$ cat config.mk
export PLATFORM = asap7
export DESIGN_NAME = scan_loader
export DESIGN_NICKNAME = d
export VERILOG_FILES = /design/src/rtl/scan_loader.sv
export SDC_FILE = /design/constraint.sdc
export NUM_CORES = 1
export LEC_CHECK = 0
export BUFFER_PORTS_ARGS = -buffer_cell BUFx4_ASAP7_75t_R
export CAP_MARGIN = 20
export CORE_MARGIN = 1.2
export CORE_UTILIZATION = 34
export CORNER = WC
export DETAILED_ROUTE_END_ITERATION = 6
export GPL_ROUTABILITY_DRIVEN = 0
export SYNTH_ARGS = -nofsm -noshare
export SYNTH_HDL_FRONTEND = slang
export SYNTH_SLANG_ARGS = --single-unit
$ cat constraint.sdc
# times in ps, capacitances in fF
create_clock -name clk -period 445 [get_ports clk]
set_input_delay 44.5 -clock clk [delete_from_list [all_inputs] [get_ports clk]]
set_output_delay 44.5 -clock clk [all_outputs]
set_load 2 [all_outputs]
$ cat src/rtl/scan_loader.sv
// Serial scan-chain host: streams BUFFER_SIZE bytes into one pattern buffer, MSB first.
// Optional SCAN_READBACK_EN captures the displaced old image from sout as a byte stream.
module scan_loader #(
  parameter int unsigned BUFFER_SIZE  = 32,
  parameter int unsigned BUFFER_WIDTH = 8,
  parameter int unsigned NO_BUFS      = 8
) (
  input  logic                       clk,
  input  logic                       rst,
  input  logic                       start,
  input  logic [$clog2(NO_BUFS)-1:0] addr,
  output logic                       busy,
  output logic                       done,
  input  logic [BUFFER_WIDTH-1:0]    wr_data,
  input  logic                       wr_valid,
  output logic                       wr_ready,
  output logic [BUFFER_WIDTH-1:0]    rd_data,
  output logic                       rd_valid,
  output logic                       sclk,
  output logic                       sin,
  output logic                       ssel,
  output logic [$clog2(NO_BUFS)-1:0] saddr,
  input  logic                       sout
);

  localparam int unsigned AddrW = $clog2(NO_BUFS);
  localparam int unsigned CntW  = $clog2(BUFFER_SIZE);
  localparam int unsigned BitW  = $clog2(BUFFER_WIDTH);
  localparam int unsigned Bw    = BUFFER_WIDTH;

  localparam logic [CntW-1:0] LastByte = CntW'(BUFFER_SIZE - 1);
  localparam logic [BitW-1:0] LastBit  = BitW'(BUFFER_WIDTH - 1);

  typedef enum logic [1:0] {StIdle, StLoad, StShift, StDone} state_e;

  state_e          state_q, state_d;
  logic [CntW-1:0] byte_cnt_q, byte_cnt_d;
  logic [BitW-1:0] bit_cnt_q, bit_cnt_d;
  logic            phase_q, phase_d;
  logic [Bw-1:0]   shreg_q, shreg_d;
  logic            sin_q, sin_d;
  logic            sclk_q, sclk_d;
  logic            ssel_q, ssel_d;
  logic [AddrW-1:0] saddr_q, saddr_d;

  always_comb begin
    state_d    = state_q;
    byte_cnt_d = byte_cnt_q;
    bit_cnt_d  = bit_cnt_q;
    phase_d    = phase_q;
    shreg_d    = shreg_q;
    sin_d      = sin_q;
    saddr_d    = saddr_q;

    unique case (state_q)
      StIdle: begin
        if (start) begin
          state_d    = StLoad;
          saddr_d    = addr;
          byte_cnt_d = '0;
        end
      end
      StLoad: begin
        if (wr_valid) begin
          state_d   = StShift;
          shreg_d   = wr_data;
          sin_d     = wr_data[Bw-1];
          bit_cnt_d = '0;
          phase_d   = 1'b0;
        end
      end
      StShift: begin
        if (!phase_q) begin
          phase_d = 1'b1;
        end else begin
          phase_d = 1'b0;
          if (bit_cnt_q == LastBit) begin
            if (byte_cnt_q == LastByte) begin
              state_d = StDone;
            end else begin
              byte_cnt_d = byte_cnt_q + CntW'(1);
              state_d    = StLoad;
            end
          end else begin
            // shreg[Bw-1] is the bit on the wire; the next one sits just below it
            bit_cnt_d = bit_cnt_q + BitW'(1);
            sin_d     = shreg_q[Bw-2];
            shreg_d   = {shreg_q[Bw-2:0], 1'b0};
          end
        end
      end
      StDone: state_d = StIdle;
      default: state_d = StIdle;
    endcase

    // Scan pins are registered copies of what the next state implies
    sclk_d = (state_d == StShift) && phase_d;
    ssel_d = (state_d == StLoad) || (state_d == StShift);
  end

  always_ff @(posedge clk) begin
    if (rst) begin
      state_q    <= StIdle;
      byte_cnt_q <= '0;
      bit_cnt_q  <= '0;
      phase_q    <= 1'b0;
      shreg_q    <= '0;
      sin_q      <= 1'b0;
      sclk_q     <= 1'b0;
      ssel_q     <= 1'b0;
      saddr_q    <= '0;
    end else begin
      state_q    <= state_d;
      byte_cnt_q <= byte_cnt_d;
      bit_cnt_q  <= bit_cnt_d;
      phase_q    <= phase_d;
      shreg_q    <= shreg_d;
      sin_q      <= sin_d;
      sclk_q     <= sclk_d;
      ssel_q     <= ssel_d;
      saddr_q    <= saddr_d;
    end
  end

  assign busy     = (state_q != StIdle);
  assign done     = (state_q == StDone);
  assign wr_ready = (state_q == StLoad);
  assign sclk     = sclk_q;
  assign sin      = sin_q;
  assign ssel     = ssel_q;
  assign saddr    = saddr_q;

`ifdef SCAN_READBACK_EN
  logic [Bw-1:0] cap_q;
  logic [Bw-1:0] rd_data_q;
  logic          rd_valid_q;

  // sout is taken on the edge that ends phase 0, i.e. as sclk rises
  always_ff @(posedge clk) begin
    if (rst) begin
      cap_q      <= '0;
      rd_data_q  <= '0;
      rd_valid_q <= 1'b0;
    end else begin
      rd_valid_q <= 1'b0;
      if (state_q == StShift && !phase_q) begin
        cap_q <= {cap_q[Bw-2:0], sout};
        if (bit_cnt_q == LastBit) begin
          rd_data_q  <= {cap_q[Bw-2:0], sout};
          rd_valid_q <= 1'b1;
        end
      end
    end
  end

  assign rd_data  = rd_data_q;
  assign rd_valid = rd_valid_q;
`else
  logic unused_sout;
  assign unused_sout = sout;
  assign rd_data     = '0;
  assign rd_valid    = 1'b0;
`endif

endmodule

==> results of run 1 <==
## stage by stage
stage          cell area, um2  utilization  std cells  hold WS, ps  total power, mW
6_report                21.75       0.4004        226        23.59          0.09853
5_1_grt                 21.75       0.4004        226        20.81           0.1019
4_1_cts                 21.68       0.3991        225       0.2593          0.09888
3_5_place_dp            21.39       0.3937        221        86.19          0.07869
3_3_place_gp            21.39       0.3937        221        84.04          0.07845
2_1_floorplan           19.49            -        167        81.41          0.07580
## cell families after synthesis
family                 share of synthesized area
other                                   0.002285
AO/OA/AOI/OAI                             0.1835
flip-flops                                0.3656
XOR/XNOR                                0.008378
AND/OR/NAND/NOR                           0.2841
buffers and inverters                     0.1561
## worst min-delay path, cell delays in order
cell and delay, ps:
BUFx2 19, BUFx4 46, AOI211x1 20
## state kept, by name, indices dropped and copies added (netlist names)
register / count
sin: 1
saddr: 3
ssel: 1
state_q: 2
shreg_q: 7
byte_cnt_q: 5
bit_cnt_q: 3
sclk: 1
phase_q: 1
## power groups by stage
stage | logic, mW | clock network (mW) | registers (mW)
2_1_floorplan | 0.0187 | 0 | 0.0571
3_3_place_gp | 0.0208 | 0 | 0.0577
3_5_place_dp | 0.0209 | 0 | 0.0577
4_1_cts | 0.0210 | 0.0222 | 0.0557
5_1_grt | 0.0222 | 0.0238 | 0.0559
6_report | 0.0210 | 0.0220 | 0.0556
## cells in the final DEF (no fill, tap or decap), types with 3 or more instances in the layout
| cell | Yosys | layout |
|---|---|---|
| TIELOx1 | 1 | 9 |
| AO21x1 | 10 | 10 |
| AOI21x1 | 4 | 4 |
| INVx1 | 14 | 14 |
| DFFHQNx1 | 24 | 24 |
| OR3x1 | 12 | 12 |
| AND2x2 | 5 | 5 |
| AND3x1 | 7 | 7 |
| OA211x2 | 11 | 11 |
| OA21x2 | 3 | 3 |
| BUFx4 | 0 | 23 |
| NOR2x1 | 14 | 14 |
| BUFx2 | 15 | 6 |
| NAND2x1 | 12 | 12 |
## layout make-up
cell class                 count  share of cell area
timing repair buffer          27              0.1220
tap                           54             0.07239
clock inverter                 1            0.003351
multi-input combinational     92              0.4189
tie                            9             0.01810
sequential                    24              0.3217
clock buffer                   3             0.01005
inverter                      16             0.03351
## what timing repair did
action | 4_1_cts | 5_1_grt
setup buffers | 0 | 0
setup endpoints to repair | 0 | 0
endpoints found under the hold margin | 0 | 3
hold buffers | 0 | 1
## metal layers
layer | part of all wire | track usage | vias to the layer above
M1 | - | - | 527
M2 | 0.43 | 0.09727 | 660
M3 | 0.47 | 0.08046 | 55
M4 | 0.062 | 0.01604 | 18
M5 | 0.037 | 0.01495 | 0
M6 | 0 | 0 | 0
M7 | 0 | 0 | -
## worst paths after layout
kind / to / slack (ps) / cells past startpoint
worst max register to register: bit_cnt_q[2] / 43 / 5
worst min register to register: byte_cnt_q[4] / 85 / 1
worst min-delay path: bit_cnt_q[2] / 24 / 3
worst max-delay path: bit_cnt_q[2] / 43 / 5
==> results.sh, run 1 <==
export IMPL_fin_crit_sh=0.9038
export IMPL_finalHoldViolCount=0
export IMPL_cp_num_buf_inv=1
export IMPL_cp_arrival_ps=463
export IMPL_clkPwrFrac=0.223
export IMPL_dp_hpwl_um=252.7
export IMPL_drv_slew=0
export IMPL_fin_crit_ps=402.2
export IMPL_setup_slack_ps=42.81
export IMPL_crit_slowest_cell="DFFHQNx1"
export IMPL_nFillCells=279
export IMPL_drc=0
export IMPL_worstMarginPinSlew_ps=137.6
export IMPL_seq_area_um2=6.998
export IMPL_min_from="rst"
export IMPL_max_freq_mhz=2486
export IMPL_syn_area_per_cell_um2=0.1204
export IMPL_syn_area_um2=19.14
export IMPL_h_tree_depth=1
export IMPL_final_nets=189
export IMPL_p_sw_mw=0.02722
export IMPL_m2Wirelength_um=139
export IMPL_p_int_mw=0.07105
export IMPL_post_cts_resize_count=0
export IMPL_multi_input_area_um2=9.113
export IMPL_p_comb_frac=0.213
export IMPL_vias=1260
export IMPL_synth_warnings=1
export IMPL_grt_pass1_vias=1257
export IMPL_clk_latency_ps=75
export IMPL_die_y_um=9.903
export IMPL_cts_buffers=3
export IMPL_worstReg2RegStart="state_q[0]"
export IMPL_crit_chain="INVx2, AND3x1, NOR2x2, OR3x1, AOI211x1"
export IMPL_tritoncts="built"
export IMPL_avgRoutedWirePerCell_um=1.429
export IMPL_globalRouteOverflowTotal=0
export IMPL_synth_async_reset_ratio=0
export IMPL_critPathLaunchType="flip-flop"
export IMPL_clock_skew_ps=9.047
export IMPL_synth_ff_type="DFFHQNx1"
export IMPL_cp_required_ps=506
export IMPL_final_layout_size_suffix_gt1_frac=0.3314
export IMPL_netlist_area_leader_share=0.3656
export IMPL_place_ws_ps=51.03
export IMPL_holdCritPathClass="input pin to flip-flop"
export IMPL_die_area_um2=98.07
export IMPL_clk_pin_slew_ps=68
export IMPL_relSlewSlack=0.5700
export IMPL_rsz0062_at_grt="no"
export IMPL_yosys_area_top_type="DFFHQNx1"
export IMPL_track_usage=0.04275
export IMPL_grt_pass1_wl_um=552
export IMPL_die_w_um=9.903
export IMPL_root_buffer="BUFx2"
export IMPL_drv_cap=0
export IMPL_slowest_delay_ps=141
export IMPL_ys_ff_latch=24
export IMPL_sequentialPowerShare=0.564
export IMPL_ios=34
export IMPL_core_region_area_um2=54.33
export IMPL_grt_max_degree=18
export IMPL_setup_viol=0
export IMPL_setup_worst_path_start="state_q[0]"
export IMPL_rows=27
export IMPL_portBuffers=23
export IMPL_cts_buffer_depth=2
export IMPL_synth_top_cells_by_count="DFFHQNx1, BUFx2, INVx1, NOR2x1"
export IMPL_ir_drop_uv=976.7
export IMPL_vias_per_cell=5.575
export IMPL_ys_seq_area_frac=0.3656
export IMPL_fin_tns_setup_ps=0
export IMPL_critPathTopFamily="simple AND/OR/NAND/NOR gates"
export IMPL_area_growth_pct=13.63
export IMPL_swShare=0.2763
export IMPL_post_synth_top_count_cell="DFFHQNx1"
export IMPL_first_pass_iters=2
export IMPL_diodes=0
export IMPL_synth_cell_types=28
export IMPL_status="finished, final reports clean"
export IMPL_synthCells=159
export IMPL_wl_m3_um=151
export IMPL_drt_total_wl_um=323
export IMPL_p_leak_nw=255.7
export IMPL_clock_sinks=24
export IMPL_critPathMaxFanout=17
export IMPL_start_util=0.3524
export IMPL_ys_top_cells_by_area="DFFHQNx1, OA211x2, NOR2x1"
export IMPL_end_kind="flip-flop"
export IMPL_power_density_mw_per_mm2=4529
export IMPL_routed_wl_m4_um=20
export IMPL_drtAntennaViolNets=0
export IMPL_crit_type="flip-flop to flip-flop"
export IMPL_drt_iter0_drc=59
Power figures use the tool's default switching activity.
==> inputs of run 2 (changes only) <==
- REMOVE_ABC_BUFFERS: not set -> 1
==> run 2 against run 1 <==
Fmax up 0.77%. Sequential power about the same. Flip-flop and latch count unchanged. Critical path type unchanged.
==> results.sh, run 2 (same netlist as run 1, synthesis figures left out) <==
export IMPL_critPathLaunchType="flip-flop"
export IMPL_worstMarginPinSlew_ps=139.9
export IMPL_vias=1260
export IMPL_area_growth_pct=14.01
export IMPL_root_buffer="BUFx2"
export IMPL_p_comb_frac=0.216
export IMPL_grt_pass1_vias=1273
export IMPL_diodes=0
export IMPL_core_region_area_um2=54.33
export IMPL_p_int_mw=0.07120
export IMPL_largestRegisters="shreg_q x7, byte_cnt_q x5"
export IMPL_grtUsagem3=0.09186
export IMPL_sequentialPowerShare=0.560
export IMPL_vias_per_cell=5.551
export IMPL_die_area_um2=98.07
export IMPL_drv_cap=0
export IMPL_fin_crit_sh=0.8969
export IMPL_swShare=0.2785
export IMPL_placedCellCount=222
export IMPL_rows=27
export IMPL_crit_type="flip-flop to flip-flop"
export IMPL_hold_ws_ps=21.03
export IMPL_p_leak_nw=256.8
export IMPL_tritoncts="built"
export IMPL_crit_slowest_cell="DFFHQNx1"
export IMPL_p_sw_mw=0.02759
export IMPL_layout_commonest_cell="DFFHQNx1"
export IMPL_ir_drop_uv=1307
export IMPL_p_total_mw=0.09905
export IMPL_fin_tns_setup_ps=0
export IMPL_cp_num_buf_inv=1
export IMPL_min_to="byte_cnt_q[1]"
export IMPL_start_util=0.3524
export IMPL_avgRoutedWirePerCell_um=1.476
export IMPL_track_usage=0.04324
export IMPL_status="finished, final reports clean"
export IMPL_rsz0062_at_grt="no"
export IMPL_clock_sinks=24
export IMPL_max_freq_mhz=2505
export IMPL_critPathTopFamily="simple AND/OR/NAND/NOR gates"
export IMPL_worstHoldPathCells=3
export IMPL_min_from="rst"
export IMPL_nFillCells=284
export IMPL_cp_arrival_ps=459
export IMPL_r2r_end="bit_cnt_q[2]"
export IMPL_reg2reg_slack_ps=46
export IMPL_clk_pin_slew_ps=68
export IMPL_die_y_um=9.903
export IMPL_relSlewSlack=0.5628
export IMPL_rr_worst_depth=5
export IMPL_portBuffers=23
export IMPL_critPathMaxFanout=17
export IMPL_clkPwrFrac=0.224
export IMPL_clock_skew_ps=7.831
export IMPL_cts_repair_timing_setup_buffer_count=0
export IMPL_drt_total_wl_um=335
export IMPL_finalHoldViolCount=0
export IMPL_first_pass_iters=4
export IMPL_cp_required_ps=505
export IMPL_grtUsagem2=0.08643
export IMPL_power_density_mw_per_mm2=4538
export IMPL_grt_pass1_wl_um=558
export IMPL_slowest_delay_ps=129
export IMPL_ios=34
export IMPL_cts_buffer_depth=2
export IMPL_final_nets=190
export IMPL_holdCritPathClass="input pin to flip-flop"
export IMPL_final_cell_mix="DFFHQNx1, BUFx4, INVx1, NOR2x1"
export IMPL_die_w_um=9.903
export IMPL_drv_slew=0
export IMPL_grt_busiest_layer="M3"
export IMPL_worstReg2RegStart="state_q[1]"
export IMPL_drt_iter0_drc=23
export IMPL_m4_usage=0.02179
export IMPL_end_kind="flip-flop"
export IMPL_cts_buffers=3
export IMPL_drtAntennaViolNets=0
export IMPL_clk_latency_ps=75
export IMPL_h_tree_depth=1
export IMPL_drc=0
export IMPL_instances_no_fill=227
export IMPL_crit_chain="INVx2, AND4x1, NOR2x2, OR3x1, AOI211x1"
export IMPL_setup_viol=0
export IMPL_globalRouteOverflowTotal=0
export IMPL_grt_max_degree=18
export IMPL_largest_register_ff_count=7
export IMPL_largest_register="shreg_q"
export IMPL_final_layout_size_suffix_gt1_frac=0.3353
export IMPL_dp_hpwl_um=254.7
export IMPL_fin_crit_ps=399.1
-- run 2: what timing repair did --
action / CTS / global route
hold buffers: 1 / 0
resized for setup: 0 / 0
hold endpoints to repair: 3 / 0
-- run 2: per-layer routing --
metal | vias up | routed length [um]
M7 | - | 0
M6 | 0 | 0
M5 | 0 | 9
M4 | 16 | 30
M3 | 67 | 163
M2 | 648 | 133
M1 | 529 | -
-- run 2: stage by stage --
step                      worst slack [ps]    util  area, um2
after floorplan                      42.44       -      17.23
after global placement               55.91  0.3951      21.46
after detailed placement             50.42  0.3951      21.46
after CTS                            44.85  0.4018      21.83
after global routing                 25.71  0.4018      21.83
final                                45.86  0.4018      21.83
-- run 2: worst min-delay path: cells and delay by family --
family / cells / cell delay [ps]
AOI/OAI and AO/OA: 1 / 17
buffers and inverters: 2 / 64
-- run 2: how the worst max path moves through the flow --
stage	to	cells past startpoint	from
after CTS	bit_cnt_q[2]	5	state_q[1]
after detailed placement	bit_cnt_q[2]	5	state_q[1]
final	bit_cnt_q[2]	5	state_q[1]
after floorplan	ssel	5	state_q[1]
after global placement	bit_cnt_q[2]	5	state_q[1]
after global routing	bit_cnt_q[2]	5	state_q[1]
-- run 2: final cells by class --
type / count / area [um2] / share of cell area
clock inverter: 1 / 0.07290 / 0.003340
multi-input combinational: 92 / 9.113 / 0.4175
sequential: 24 / 6.998 / 0.3206
tap: 54 / 1.575 / 0.07214
inverter: 16 / 0.7290 / 0.03340
tie: 9 / 0.3937 / 0.01804
timing repair buffer: 28 / 2.726 / 0.1249
clock buffer: 3 / 0.2187 / 0.01002
-- run 2: power by group through the flow --
stage                     sequential, mW  combinational, mW  clock [mW]
after global routing              0.0558             0.0226      0.0244
final                             0.0555             0.0214      0.0222
after detailed placement          0.0576             0.0213           0
after global placement            0.0576             0.0211           0
after CTS                         0.0556             0.0215      0.0230
after floorplan                   0.0575             0.0136           0
==> inputs of run 3 (changes only) <==
- ABC_AREA: not set -> 1
==> run 3 against run 2 <==
Clock power increased by 9%. Critical path depth is 1 higher. Global-route usage down 0.37 points. Via count grew 5.3%. Routed wire length is 6.0% lower. Cell area is 14% higher. Clock-buffer cell count up 1. Sequential power about the same. Synthesized cell count is 10% higher. First-iteration DRC count grew 4.3%.
==> results.sh, run 3 <==
export IMPL_dp_hpwl_um=258.7
export IMPL_final_cell_mix="INVx1, DFFHQNx1, BUFx4"
export IMPL_netlist_area_leader_share=0.3315
export IMPL_relSlewSlack=0.4180
export IMPL_yosys_area_top_type="DFFHQNx1"
export IMPL_avgRoutedWirePerCell_um=1.221
export IMPL_clock_sinks=24
export IMPL_worstMarginPinSlew_ps=186.2
export IMPL_synth_xor_area_share=0
export IMPL_syn_area_um2=21.11
export IMPL_grt_pass1_vias=1304
export IMPL_status="finished, final reports clean"
export IMPL_fin_crit_sh=0.9328
export IMPL_synthCells=175
export IMPL_drt_total_wl_um=315
export IMPL_area_growth_pct=17.82
export IMPL_clk_latency_ps=74
export IMPL_vias_per_cell=5.143
export IMPL_vias=1327
export IMPL_cts_buffer_depth=2
export IMPL_ys_ff_latch=24
export IMPL_sequentialPowerShare=0.531
export IMPL_cp_arrival_ps=468
export IMPL_clock_skew_ps=7.578
export IMPL_layout_commonest_cell="INVx1"
export IMPL_drtAntennaViolNets=0
export IMPL_synth_top_cells_by_count="INVx1, DFFHQNx1, NAND2x1, AOI21x1, OA21x2"
export IMPL_first_pass_iters=4
export IMPL_synth_warnings=1
export IMPL_largest_register_ff_count=7
export IMPL_placed_area_um2=24.47
export IMPL_cts_repair_timing_setup_buffer_count=0
export IMPL_start_util=0.3567
export IMPL_post_route_util=0.4202
export IMPL_track_usage=0.03951
export IMPL_synth_cell_types=24
export IMPL_crit_type="flip-flop to flip-flop"
export IMPL_drv_cap=0
export IMPL_syn_area_per_cell_um2=0.1206
export IMPL_die_area_um2=105.7
export IMPL_clk_pin_slew_ps=67
export IMPL_cts_buffers=3
export IMPL_p_int_mw=0.07332
export IMPL_end_kind="flip-flop"
export IMPL_globalRouteOverflowTotal=0
export IMPL_drc=0
export IMPL_setup_viol=0
export IMPL_root_buffer="BUFx2"
export IMPL_die_y_um=10.28
export IMPL_max_freq_mhz=2409
export IMPL_synth_comb_area_leader="compound AO/OA/AOI/OAI gates"
export IMPL_cp_required_ps=498
export IMPL_p_leak_nw=287.8
export IMPL_ys_top_cells_by_area="DFFHQNx1, AOI21x1, NAND2x1"
export IMPL_routed_wl_m4_um=11
export IMPL_finalHoldViolCount=0
export IMPL_synth_async_reset_ratio=0
export IMPL_synth_ff_type="DFFHQNx1"
export IMPL_post_synth_top_count_cell="INVx1"
export IMPL_grt_pass1_wl_um=558
export IMPL_critPathMaxFanout=12
export IMPL_tritoncts="built"
export IMPL_fin_crit_ps=415.1
export IMPL_critPathLaunchType="flip-flop"
export IMPL_postCtsHoldBufs=1
export IMPL_portBuffers=23
export IMPL_yosys_area_share_simple=0.2465
export IMPL_holdCritPathClass="input pin to flip-flop"
export IMPL_nFillCells=350
export IMPL_ys_seq_area_frac=0.3315
export IMPL_drt_iter0_drc=24
export IMPL_ios=34
export IMPL_ir_drop_uv=1116
export IMPL_die_w_um=10.28
export IMPL_synth_compound_area_frac=0.2756
export IMPL_diodes=0
export IMPL_largestRegisters="shreg_q x7, byte_cnt_q x5"
export IMPL_rsz0062_at_grt="no"
export IMPL_synthAdderAreaFrac=0
export IMPL_final_cell_area_um2=24.87
export IMPL_power_density_mw_per_mm2=4180
export IMPL_rows=28
export IMPL_largest_register="shreg_q"
export IMPL_wl_m3_um=138
export IMPL_p_comb_frac=0.236
export IMPL_p_sw_mw=0.03037
export IMPL_final_nets=219
export IMPL_h_tree_depth=1
export IMPL_core_region_area_um2=59.19
export IMPL_m2Wirelength_um=142
export IMPL_post_cts_resize_count=0
export IMPL_grt_max_degree=14
export IMPL_swShare=0.2921
export IMPL_final_layout_size_suffix_gt1_frac=0.3020
export IMPL_clkPwrFrac=0.233
export IMPL_drv_slew=0
[run 3: worst max-delay path, stage by stage (launching register included)]
cell and delay [ps]:
DFFHQNx1 140, NAND2x2 54, NOR2x2 25, AO21x1 54, BUFx3 65, OAI21x1 25, AOI21x1 25
[run 3: cell type report]
class | count | area, um2 | share of cell area
clock buffers | 4 | 0.3353 | 0.01348
inverters | 31 | 1.473 | 0.05920
multi-input cells | 103 | 11.02 | 0.4431
flip-flops and latches | 24 | 6.998 | 0.2814
well taps | 56 | 1.633 | 0.06565
tie cells | 9 | 0.3937 | 0.01583
repair buffers | 31 | 3.018 | 0.1213
[run 3: worst paths after layout]
path / startpoint / to / slack [ps] / cells past startpoint
max: state_q[0] / shreg_q[6] / 30 / 6
max reg2reg: state_q[0] / shreg_q[6] / 30 / 6
min reg2reg: bit_cnt_q[2] / bit_cnt_q[2] / 89 / 1
min: rst / byte_cnt_q[1] / 12 / 3
[run 3: per-stage QoR]
step           setup WS [ps]  hold WS, ps  std cells  total power, mW  setup TNS [ps]
2_1_floorplan         -49.12        35.82        167          0.07389          -236.8
3_3_place_gp           43.22        84.09        253          0.08195               0
3_5_place_dp           41.53        84.22        253          0.08199               0
4_1_cts                28.61        11.73        258           0.1049               0
5_1_grt                11.05        7.578        258           0.1082               0
6_report               29.93        12.36        258           0.1040               0
[run 3: kinds of logic after synthesis]
group | after synthesis
AOI/OAI and AO/OA | 53
and+or+nand+nor | 50
buffers and inverters | 47
DFF | 24
other | 1
[run 3: routing by layer]
metal | GRT usage | part of all wire | vias up
M1 | - | - | 583
M2 | 0.09040 | 0.45 | 678
M3 | 0.06896 | 0.44 | 44
M4 | 0.01042 | 0.035 | 22
M5 | 0.02429 | 0.073 | 0
M6 | 0 | 0 | 0
M7 | 0 | 0 | -
[run 3: power groups by stage]
| stage | Sequential (mW) | Clock [mW] | Combinational (mW) |
|---|---|---|---|
| after floorplan | 0.0574 | 0 | 0.0165 |
| after global placement | 0.0574 | 0 | 0.0246 |
| after detailed placement | 0.0574 | 0 | 0.0246 |
| after CTS | 0.0553 | 0.0249 | 0.0248 |
| after global routing | 0.0555 | 0.0266 | 0.0261 |
| final | 0.0552 | 0.0242 | 0.0245 |
